<file path="src/rtl/load_store_unit.sv">
`default_nettype none
// ============================================================================
// Module   : load_store_unit
// Brief    : Byte-serial vector load (LDV) / store (SV) between the vector
//            register file and a byte-wide DDR port, one transaction in flight.
// Revision : 1.0
// ============================================================================
module load_store_unit #(
    parameter int D               = 16,
    parameter int DdrAddressWidth = 16,
    parameter int DdrDataWidth    = 8
) (
    input  logic                       clk_i,
    input  logic                       rst_ni,
    input  logic                       start_i,
    output logic                       ready_o,
    input  logic [1:0]                 operation_i,
    input  logic [DdrAddressWidth-1:0] ddr_address_i,
    input  logic [1:0]                 v_addr_i,
    output logic                       done_o,
    output logic [1:0]                 vreg_raddr_o,
    input  logic [D*DdrDataWidth-1:0]  vreg_rdata_i,
    output logic                       vreg_we_o,
    output logic [1:0]                 vreg_waddr_o,
    output logic [D*DdrDataWidth-1:0]  vreg_wdata_o,
    output logic                       ddr_req_o,
    output logic                       ddr_we_o,
    output logic [DdrAddressWidth-1:0] ddr_addr_o,
    output logic [DdrDataWidth-1:0]    ddr_wdata_o,
    input  logic                       ddr_gnt_i,
    input  logic                       ddr_rvalid_i,
    input  logic [DdrDataWidth-1:0]    ddr_rdata_i
);

    localparam int                 c_cnt_w  = (D > 1) ? $clog2(D) : 1;
    localparam logic [c_cnt_w-1:0] c_last   = c_cnt_w'(D - 1);
    localparam logic [1:0]         c_op_ldv = 2'd0;
    localparam logic [1:0]         c_op_sv  = 2'd1;

    typedef enum logic [2:0] {
        S_IDLE      = 3'd0,
        S_REQ       = 3'd1,
        S_WAIT_R    = 3'd2,
        S_WRITEBACK = 3'd3,
        S_DONE      = 3'd4
    } state_t;

    state_t                       r_state;
    state_t                       w_state_next;
    logic [1:0]                   r_op;
    logic [DdrAddressWidth-1:0]   r_base;
    logic [1:0]                   r_vaddr;
    logic [c_cnt_w-1:0]           r_idx;
    logic [D*DdrDataWidth-1:0]    r_buf;
    logic                         w_is_sv;
    logic                         w_legal;
    logic [DdrDataWidth-1:0]      w_elem;

    assign w_is_sv      = (r_op == c_op_sv);
    assign w_legal      = (operation_i == c_op_ldv) || (operation_i == c_op_sv);
    assign w_elem       = r_buf[int'(r_idx)*DdrDataWidth +: DdrDataWidth];
    assign vreg_waddr_o = r_vaddr;
    assign vreg_wdata_o = r_buf;

    always_ff @(posedge clk_i or negedge rst_ni) begin
        if (!rst_ni) begin
            r_state <= S_IDLE;
            r_op    <= '0;
            r_base  <= '0;
            r_vaddr <= '0;
            r_idx   <= '0;
            r_buf   <= '0;
        end else begin
            r_state <= w_state_next;
            case (r_state)
                S_IDLE: begin
                    if (start_i) begin
                        r_op    <= operation_i;
                        r_base  <= ddr_address_i;
                        r_vaddr <= v_addr_i;
                        r_idx   <= '0;
                        if (operation_i == c_op_sv) begin
                            r_buf <= vreg_rdata_i;
                        end
                    end
                end
                S_REQ: begin
                    // Loads advance the index only once their byte has returned.
                    if (ddr_gnt_i && w_is_sv) begin
                        r_idx <= r_idx + c_cnt_w'(1);
                    end
                end
                S_WAIT_R: begin
                    if (ddr_rvalid_i) begin
                        r_buf[int'(r_idx)*DdrDataWidth +: DdrDataWidth] <= ddr_rdata_i;
                        if (r_idx != c_last) begin
                            r_idx <= r_idx + c_cnt_w'(1);
                        end
                    end
                end
                default: ;
            endcase
        end
    end

    always_comb begin
        w_state_next = r_state;
        ready_o      = 1'b0;
        done_o       = 1'b0;
        ddr_req_o    = 1'b0;
        ddr_we_o     = 1'b0;
        ddr_addr_o   = '0;
        ddr_wdata_o  = '0;
        vreg_we_o    = 1'b0;
        vreg_raddr_o = r_vaddr;
        case (r_state)
            S_IDLE: begin
                ready_o      = 1'b1;
                vreg_raddr_o = v_addr_i;
                if (start_i) begin
                    w_state_next = w_legal ? S_REQ : S_DONE;
                end
            end
            S_REQ: begin
                ddr_req_o   = 1'b1;
                ddr_we_o    = w_is_sv;
                ddr_addr_o  = r_base + DdrAddressWidth'(r_idx);
                ddr_wdata_o = w_elem;
                if (ddr_gnt_i) begin
                    if (!w_is_sv) begin
                        w_state_next = S_WAIT_R;
                    end else if (r_idx == c_last) begin
                        w_state_next = S_DONE;
                    end
                end
            end
            S_WAIT_R: begin
                if (ddr_rvalid_i) begin
                    w_state_next = (r_idx == c_last) ? S_WRITEBACK : S_REQ;
                end
            end
            S_WRITEBACK: begin
                vreg_we_o    = 1'b1;
                w_state_next = S_DONE;
            end
            S_DONE: begin
                done_o       = 1'b1;
                w_state_next = S_IDLE;
            end
            default: w_state_next = S_IDLE;
        endcase
    end

endmodule
`default_nettype wire

</file>
<file path="config.mk">
export PLATFORM = asap7
export DESIGN_NAME = load_store_unit
export DESIGN_NICKNAME = d
export VERILOG_FILES = /design/src/rtl/load_store_unit.sv
export SDC_FILE = /design/constraint.sdc
export NUM_CORES = 1
export LEC_CHECK = 0
export ABC_AREA = 1
export BUFFER_PORTS_ARGS = -buffer_cell BUFx3_ASAP7_75t_R
export CAP_MARGIN = 20
export CELL_PAD_IN_SITES_DETAIL_PLACEMENT = 0
export CELL_PAD_IN_SITES_GLOBAL_PLACEMENT = 1
export CORE_UTILIZATION = 46
export CORNER = BC
export DETAILED_ROUTE_END_ITERATION = 12
export GPL_TIMING_DRIVEN = 0
export HOLD_SLACK_MARGIN = 2.0
export PLACE_DENSITY = 0.89
export SETUP_SLACK_MARGIN = 30.0
export SYNTH_ARGS = -nofsm -noshare
export SYNTH_HDL_FRONTEND = slang
export SYNTH_SLANG_ARGS = --single-unit
</file>
<file path="constraint.sdc">
# times in ps, capacitances in fF
create_clock -name clk_i -period 516 [get_ports clk_i]
set_input_delay 103.2 -clock clk_i [delete_from_list [all_inputs] [get_ports clk_i]]
set_output_delay 103.2 -clock clk_i [all_outputs]
set_load 5 [all_outputs]
</file>
==> impl_results.md, run 1 <==
* Outcome: complete, no violations
* Tmin final at 449 ps
* Worst Setup EP: ddr_addr_o[8]
* Synthesized area per cell at 0.128 um^2
* Pwr Total at 0.00396 W
* Detailed-route via count at 14738
* CTS tree: built
* Post-synthesis sequential area ratio at 35.1%
* CP startpoint: r_idx[0]
* Gr usage total at 15.0%
* Global-route wire length before repair at 7.84 mm
* Area Growth Syn to Fin at 26.7%
* Required time of the critical path at 413 ps
* Post-synthesis xor/xnor area fraction at 0.479%
* CTS root buf: BUFx4
* Syn. warnings at 1
* Distinct cells, synth at 36
* Reg power frac at 23.0%
* Slew @ Worst Pin at 111 ps
* Area of the multi-input gates at 91.0 um^2
* Setup TNS at 0 ps
* Post-CTS sizing at 0
* Clock tree buffer depth at 2
* Logic gate share of total power at 65.6%
* Ant diodes at 0
* Ports at 322
* Vias per cell at 7.53
* Main combinational cell family by area after synthesis: compound AO/OA/AOI/OAI gates
* Max Slew Vio Count at 0
* Leakage at 117 nW
* RSZ-0062 raised after global routing: no
* Cell Pwr Density at 18700 mW/mm^2
* Filler cell count at 2079
* CTS clk-pin slew, worst paths at 12 ps
* Fraction of layout cells with a size suffix above 1 at 34.7%
* Worst setup EP type: primary output
* Row cnt at 70
* Worst Skew at 4.03 ps
* Router iterations before antenna repair at 4
* Width of the chip at 21.1 um
* Routability congestion estimate from global placement at 0.643
* Clock power share at 11.4%
* Worst Path Arrival at 346 ps
* Max-Cap Viols at 0
* FF+latch area at 58.8 um^2
* Post-CTS Repair Setup Buffers at 0
* Vias in the first global route at 12928
* Worst min path class: reg2reg
* HPWL Detailed at 4.52 mm
* Worst reg2reg setup slack at 252 ps
* CTS buffer count at 17
* Flops & latches, synth at 155
* Simple-gate area share of the yosys netlist at 23.3%
* Port Buf Inserts at 315
* DRT Wirelength at 5.56 mm
* Total gr overflow at 0
* DRT iter0 DRCs at 332
* Compound-Gate Fraction of Synth Area at 30.4%
* Startpoint of the worst hold path: vreg_wdata_o[67]
* Synthesized instance count at 1314
* Worst vdd ir at 0.00435 V
* DRC Markers at 0
* Pin count of the biggest net entering global routing at 58
* Core area at 359 um^2
* Clk Latency, worst-skew pair at 65 ps
* Reg2reg start: r_state[2]
* P_sw at 0.00191 W
* CP Launch Type: flip-flop
* Synthesized cell area at 168 um^2
* Internal power at 0.00205 W
* Max Fclk at 2230 MHz
* Die area at 445 um^2
* Relative slew slack at 65.2%
* CP max FO at 8
* H-tree depth at 4
* Wire per inst at 2.84 um
* CTS sink count at 155
* Prevailing post-synth register cell: DFFASRHQNx1
* RR Endpoint: vreg_wdata_o[93]
* Final hold vios at 0
* Setup CP Type: reg2out
* Die Y at 21.1 um
* Initial Utilization at 46.6%
* Net Sw Frac at 48.2%
* Async S/R FF share, synth at 100%
* Adder-cell share of the synthesized area at 0.122%
* Final worst-path cycle share at 87.1%
* Antenna-violating nets left at 0
* Nets at 1967
* Post-cts hold buffer count at 0
* R2R depth at 9
* Final Setup Violations at 0
## power by group through the flow
stage,registers [W],clock network (W),logic (W)
6_report,0.000910,0.000453,0.00260
3_3_place_gp,0.000920,0,0.00256
3_5_place_dp,0.000920,0,0.00259
4_1_cts,0.000910,0.000454,0.00259
2_1_floorplan,0.000907,0,0.00193
5_1_grt,0.000920,0.000467,0.00268
## per-layer routing
metal	part of all wire, %	routed length (um)	global-route usage (%)
M2	33	1810	34.9
M3	48	2680	30.5
M4	16	870	4.73
M5	3.4	190	3.18
M6	0.054	3	0
M7	0	0	0
## logic make-up (layout without fill, tap and decap cells)
family,Yosys count,count (layout)
AOI/OAI and AO/OA,448,448
buffers and inverters,281,630
adders and majority gates,1,1
DFF,155,155
other,1,155
and+or+nand+nor,423,423
xor gates and xnor gates,5,5
## layout make-up
class | instances | area share [%]
multi-input cells | 877 | 42.9
flip-flops and latches | 155 | 27.7
repair buffers | 318 | 13.4
plain buffers | 96 | 4.48
inverters | 185 | 3.89
tie cells | 155 | 3.19
clock buffers | 27 | 2.40
well taps | 140 | 1.92
clock inverters | 4 | 0.137
## per-stage QoR
| step | hold WS, ps | util [%] | worst slack (ps) | cell area [um^2] | instances |
|---|---|---|---|---|---|
| global placement | 37.7 | 57.3 | 141 | 206 | 1923 |
| detailed placement | 38.0 | 57.6 | 138 | 207 | 1926 |
| global route | 37.7 | 59.1 | 54.8 | 212 | 1957 |
| finish | 38.1 | 59.1 | 66.7 | 212 | 1957 |
| CTS | 38.2 | 59.1 | 68.0 | 212 | 1957 |
| floorplan | 36.8 | - | 170 | 174 | 1468 |
## synthesized netlist by cell type (8+ instances only)
cell type | number | area (um^2)
DFFASRHQNx1 | 155 | 58.8
NAND2x1 | 158 | 13.8
AO22x1 | 71 | 9.32
BUFx6f | 13 | 1.90
BUFx3 | 13 | 1.14
AOI21x1 | 79 | 9.21
AO21x1 | 73 | 6.39
AOI22x1 | 35 | 5.10
INVx1 | 176 | 7.70
BUFx2 | 58 | 4.23
NOR2x2 | 13 | 1.90
INVx2 | 8 | 0.467
AND2x2 | 57 | 4.99
NOR2x1 | 114 | 9.97
AND3x1 | 54 | 4.72
OA21x2 | 88 | 8.98
OAI21x1 | 100 | 11.7
## registers in the layout (all words and copies together), names as in the netlist
| name | flops |
|---|---|
| vreg_wdata_o | 128 |
| r_idx | 4 |
| r_op | 2 |
| r_state | 3 |
| r_base | 16 |
| vreg_waddr_o | 2 |
## critical path, cell delays in order (launching register included)
cell,delay [ps]
DFFASRHQNx1,42
BUFx6f,18
INVx2,14
NAND2x1,17
INVx1,11
FAx1,25
INVx1,15
NAND2x1,14
AOI21x1,16
NAND2x1,25
NOR2x1,22
XOR2x2,29
NOR2x1,7
BUFx3,21
## cell usage in the layout, fill, tap and decap left out, types with 60 or more instances in the layout
cell type and count:
BUFx3 328, INVx1 176, NAND2x1 158, DFFASRHQNx1 155, TIEHIx1 155, NOR2x1 114
OAI21x1 100, OA21x2 88, AOI21x1 79, AO21x1 73, AO22x1 71, BUFx2 60
## worst min-delay path by stage
stage | to | cells past startpoint
detailed placement | vreg_wdata_o[67] | 1
floorplan | vreg_wdata_o[67] | 1
finish | vreg_wdata_o[67] | 1
global placement | vreg_wdata_o[67] | 1
global route | vreg_wdata_o[67] | 1
CTS | vreg_wdata_o[67] | 1
No activity file was read; power rests on OpenSTA's default activity.
==> run 2, diff against run 1 <==
- ABC_AREA: 1 -> 0
- PLACE_DENSITY: 0.89 -> default
- PLACE_DENSITY_LB_ADDON: default -> 0.15
==> run 2 against run 1 <==
Against the previous run: critical path depth down 3; utilization up 1.5 points; critical endpoint is now ddr_addr_o[15]; wire length down 2.7%; synthesized area down 11%; combinational power down 13%; sequential power up 7.7%; largest cell class unchanged; setup slack better by 3.7 ps; via count down 3.9%; fmax up 0.83%.
==> impl_results.md, run 2 <==
* Outcome: complete, no violations
* Area Growth Syn to Fin at 30.1%
* Required time of the critical path at 413 ps
* Worst min path class: reg2reg
* Cell with the most instances after synthesis: DFFASRHQNx1
* DRT Wirelength at 5.41 mm
* CP max FO at 10
* Final Setup Violations at 0
* Post-synth top area share at 39.4%
* Flops & latches, synth at 155
* Max Fclk at 2240 MHz
* Worst hold path depth at 1
* Width of the chip at 20.0 um
* CTS clk-pin slew, worst paths at 13 ps
* Slew @ Worst Pin at 132 ps
* Max reg flops at 128
* Fraction of layout cells with a size suffix above 1 at 41.9%
* P_sw at 0.00167 W
* Distinct cells, synth at 39
* Antenna-violating nets left at 0
* Most common cell after layout, fill and taps aside: BUFx3
* Core area at 320 um^2
* Synth area leaders: DFFASRHQNx1 39%, NAND2x1 6.4%, AO32x1 5.5%
* Prevailing post-synth register cell: DFFASRHQNx1
* Die area at 400 um^2
* Post-cts hold buffer count at 0
* Syn. warnings at 1
* Clk Latency, worst-skew pair at 64 ps
* CTS sink count at 155
* R2R depth at 7
* Wire per inst at 3.15 um
* Die Y at 20.0 um
* Post-CTS sizing at 0
* Leakage at 102 nW
* Net Sw Frac at 45.2%
* Row cnt at 66
* Final worst-path cycle share at 86.4%
* Relative slew slack at 58.7%
* Synthesized instance count at 1076
* Post-synthesis xor/xnor area fraction at 1.18%
* Hold endpoint: vreg_wdata_o[115]
* Gr usage total at 15.9%
* DRC Markers at 0
* Worst setup EP type: primary output
* Global-route wire length before repair at 7.67 mm
* Worst Path Buf+Inv at 3
* CP Launch Type: flip-flop
* Worst Path Arrival at 342 ps
* CTS tree: built
* Internal power at 0.00203 W
* Post-CTS Repair Setup Buffers at 0
* HPWL Detailed at 4.25 mm
* Ant diodes at 0
* Crit path largest cell delay at 49 ps
* Vias per cell at 8.25
* Startpoint of the worst hold path: vreg_wdata_o[115]
* Reg power frac at 26.5%
* Cell Pwr Density at 19000 mW/mm^2
* Worst Skew at 3.72 ps
* Setup CP Type: reg2out
* Synthesized area per cell at 0.139 um^2
* Tmin final at 446 ps
* Worst-path cell chain: BUFx3, OR2x2, INVx1, FAx1, MAJx2, MAJx2, OR5x1, XOR2x2, AND2x2, BUFx3
* Async S/R FF share, synth at 100%
* CTS root buf: BUFx4
* Total gr overflow at 0
* H-tree depth at 4
* Most frequent cells in the layout: 338 x BUFx3, 155 x DFFASRHQNx1, 155 x TIEHIx1
* Initial Utilization at 46.6%
* DRT iter0 DRCs at 453
* Pin count of the biggest net entering global routing at 56
* Synthesized cell area at 149 um^2
* Detailed-route via count at 14170
* Logic gate share of total power at 61.5%
* Worst vdd ir at 0.00446 V
* Worst reg2reg setup slack at 261 ps
* Max-Cap Viols at 0
* Adder-cell share of the synthesized area at 0.489%
* CP delay by family, top: adder cells
* Port Buf Inserts at 321
* Max Slew Vio Count at 0
* RR Endpoint: vreg_wdata_o[106]
* Placed cells at 1686
* Ports at 322
* Main combinational cell family by area after synthesis: compound AO/OA/AOI/OAI gates
* Critical path's slowest cell: DFFASRHQNx1
* CTS buffer count at 17
* Area leader, netlist: DFFASRHQNx1
* Setup TNS at 0 ps
* Final hold vios at 0
* RSZ-0062 raised after global routing: no
* Compound-Gate Fraction of Synth Area at 35.4%
* Clock power share at 12.0%
* Simple-gate area share of the yosys netlist at 13.7%
* Router iterations before antenna repair at 4
* Reg2reg start: r_state[1]
* Post-synthesis sequential area ratio at 39.4%
* Vias in the first global route at 12499
* Routability congestion estimate from global placement at 0.641
* Post-Layout Cell Count at 1717
* Synth top cells by count: 155 x DFFASRHQNx1, 141 x INVx1, 109 x NAND2x1
* Nets at 1735
* Clock tree buffer depth at 2
==> run 2: area by class of cell <==
cell class / instances / area, um^2
tie cells: 155 / 6.78
clock buffers: 24 / 4.61
flip-flops and latches: 155 / 58.8
repair buffers: 324 / 29.0
inverters: 143 / 6.28
multi-input cells: 676 / 75.8
fillers: 1838 / 126
plain buffers: 101 / 8.38
well taps: 132 / 3.85
clock inverters: 7 / 0.642
==> run 2: metrics by stage <==
stage | setup WS (ps) | power (W) | hold slack [ps] | instance area [um^2] | utilization (%)
final | 70.4 | 0.00370 | 39.4 | 194 | 60.6
after global routing | 60.1 | 0.00379 | 40.5 | 194 | 60.6
after CTS | 70.0 | 0.00368 | 39.6 | 194 | 60.6
after detailed placement | 139 | 0.00324 | 39.4 | 189 | 58.9
after global placement | 140 | 0.00323 | 39.1 | 188 | 58.6
after floorplan | 162 | 0.00260 | 38.1 | 156 | -
==> run 2: power groups by stage <==
| stage | Combinational [W] | Clock, W | Sequential (W) |
|---|---|---|---|
| after floorplan | 0.00164 | 0 | 0.000956 |
| after global placement | 0.00223 | 0 | 0.000992 |
| after detailed placement | 0.00225 | 0 | 0.000990 |
| after CTS | 0.00226 | 0.000444 | 0.000980 |
| after global routing | 0.00234 | 0.000457 | 0.000992 |
| final | 0.00227 | 0.000444 | 0.000980 |
==> run 2: cell families (layout without fill, tap and decap cells) <==
logic type	after synthesis	after routing
fa+ha+maj	5	5
compound gates	433	433
simple gates	227	227
flops	155	155
other cells	1	155
xor+xnor	11	11
buf+inv	244	599
==> run 2: how the worst max path moves through the flow <==
stage                   from        endpoint  depth (start not counted)
global route        r_idx[0]  ddr_addr_o[15]                         10
CTS                 r_idx[0]  ddr_addr_o[15]                         10
finish              r_idx[0]  ddr_addr_o[15]                         10
detailed placement  r_idx[0]  ddr_addr_o[15]                         10
floorplan           r_idx[0]  ddr_addr_o[15]                          9
global placement    r_idx[0]  ddr_addr_o[15]                         10
==> run 2: worst reg2reg max path, delay by kind of cell, from the launching register on <==
kind / cells / stage delay, ps
compound gates: 2 / 39
flops: 1 / 57
simple gates: 1 / 30
buf+inv: 4 / 116
==> run 2: metal layers <==
metal	vias up	GRT usage [%]	share of wire, %	routed length, um
M1	4744	-	-	-
M2	7697	34.6	31	1680
M3	1443	31.1	47	2550
M4	282	6.09	15	826
M5	2	6.27	6.3	342
M6	2	0	0	0
M7	-	0	0.018	1
==> run 3, diff against run 2 <==
- CTS_BUF_LIST: default -> BUFx8_ASAP7_75t_R BUFx16f_ASAP7_75t_R
==> run 3 against run 2 <==
Against the previous run: sequential power about the same; critical path depth unchanged; die area unchanged; global-route usage about the same; total power up 2.9%; critical endpoint unchanged; largest cell class unchanged; largest power group unchanged.
==> impl_results.md, run 3 (synthesis gave the netlist of run 2 again) <==
* CTS root buf: BUFx8
* Required time of the critical path at 413 ps
* Post-CTS Repair Setup Buffers at 0
* Vias in the first global route at 12458
* Max Fclk at 2260 MHz
* Placed cells at 1686
* Max-Cap Viols at 0
* DR top layer: M5
* Worst Skew at 4.27 ps
* Max reg flops at 128
* Filler cell count at 1840
* Port Buf Inserts at 321
* Routability congestion estimate from global placement at 0.641
* Global-route wire length before repair at 7.68 mm
* Pin count of the biggest net entering global routing at 56
* Worst Path Arrival at 338 ps
* Final worst-path cycle share at 85.6%
* Setup CP Type: reg2out
* Worst min path class: reg2reg
* Fraction of layout cells with a size suffix above 1 at 41.8%
* CP max FO at 10
* Worst vdd ir at 0.00601 V
* Setup TNS at 0 ps
* Core area at 320 um^2
* Cell Pwr Density at 19400 mW/mm^2
* Gr usage total at 15.9%
* Initial Utilization at 46.6%
* Total gr overflow at 0
* Worst setup EP type: primary output
* Ant diodes at 0
* Leakage at 104 nW
* Most common cell after layout, fill and taps aside: BUFx3
* Router iterations before antenna repair at 4
* HPWL Detailed at 4.25 mm
* Most frequent cells in the layout: 338 x BUFx3, 155 x DFFASRHQNx1, 155 x TIEHIx1
* Worst reg2reg setup slack at 259 ps
* Detail Route M3 WL at 2.57 mm
* Worst-path cell chain: BUFx3, OR2x2, INVx1, FAx1, MAJx2, MAJx2, OR5x1, XOR2x2, AND2x2, BUFx3
* Width of the chip at 20.0 um
* CTS tree: built
* DRC Markers at 0
* Worst setup margin at 74.4 ps
* Relative slew slack at 56.0%
* DRT Wirelength at 5.41 mm
* Die area at 400 um^2
* H-tree depth at 4
* M4 WL at 811 um
* Final Setup Violations at 0
* RSZ-0062 raised after global routing: no
* FF+latch area at 58.8 um^2
* Worst slack, placed at 139 ps
* Final hold vios at 0
* Post-Layout Cell Count at 1717
* CP Launch Type: flip-flop
* Max Slew Vio Count at 0
* Clk Latency, worst-skew pair at 59 ps
* Outcome: complete, no violations
* M2 Routed Length at 1.71 mm
* Post-cts hold buffer count at 0
* Post-CTS sizing at 0
* Row cnt at 66
* Area of the multi-input gates at 75.8 um^2
* Critical path's slowest cell: DFFASRHQNx1
* Tmin final at 442 ps
* Crit path largest cell delay at 49 ps
* Wire per inst at 3.15 um
* Vias per cell at 8.20
* CTS clk-pin slew, worst paths at 11 ps
* CTS sink count at 155
* Nets at 1735
* Detailed-route via count at 14082
* DRT iter0 DRCs at 408
* Area Growth Syn to Fin at 31.1%
* Slew @ Worst Pin at 141 ps
* Die Y at 20.0 um
* Clock tree buffer depth at 2
* Antenna-violating nets left at 0
* CTS buffer count at 17
* Ports at 322
run 3: cell count changes in the layout (fill, tap and decap cells not counted), sizes merged:
cell	change
BUF	-3
INV	+3
run 3: layout make-up:
class / instances / share of cell area, %
repair buffers: 324 / 14.8
clock buffers: 21 / 3.07
multi-input cells: 676 / 38.7
clock inverters: 10 / 0.410
tie cells: 155 / 3.46
flip-flops and latches: 155 / 30.0
well taps: 132 / 1.97
plain buffers: 101 / 4.28
inverters: 143 / 3.21
run 3: critical path: cells and delay by family (launching register included):
| family | cells | cell delay, ps |
|---|---|---|
| adder cells (fa/ha/maj) | 3 | 75 |
| AND/OR/NAND/NOR | 3 | 74 |
| buffers and inverters | 3 | 51 |
| flip-flops | 1 | 49 |
| XOR/XNOR | 1 | 27 |
run 3: final timing paths:
| path | cells past startpoint | to | start |
|---|---|---|---|
| min in group asynchronous | 2 | r_base[12] | rst_ni |
| setup reg to reg | 7 | vreg_wdata_o[31] | r_state[1] |
| max in group asynchronous | 3 | vreg_wdata_o[80] | rst_ni |
| hold reg to reg | 1 | vreg_wdata_o[116] | vreg_wdata_o[116] |
| setup / recovery | 10 | ddr_addr_o[15] | r_idx[0] |
| hold / removal | 1 | vreg_wdata_o[116] | vreg_wdata_o[116] |
run 3: where the power goes:
group | total, W | switching, W | internal, W
sequential | 0.000981 | 0.000203 | 0.000779
combinational | 0.00227 | 0.00128 | 0.000993
clock | 0.000553 | 0.000213 | 0.000340
run 3: metrics by stage:
step	power (W)	hold WS [ps]	area [um^2]	utilization (%)
final	0.00381	39.4	196	61.1
after detailed placement	0.00324	39.4	189	58.9
after global routing	0.00390	40.5	196	61.1
after CTS	0.00379	39.6	196	61.1
after floorplan	0.00260	38.1	156	-
after global placement	0.00323	39.1	188	58.6
run 3: layer usage:
| layer | vias to the layer above | global-route usage [%] |
|---|---|---|
| M4 | 273 | 6.09 |
| M7 | - | 0 |
| M1 | 4744 | - |
| M5 | 0 | 6.06 |
| M6 | 0 | 0 |
| M3 | 1400 | 31.2 |
| M2 | 7665 | 34.9 |
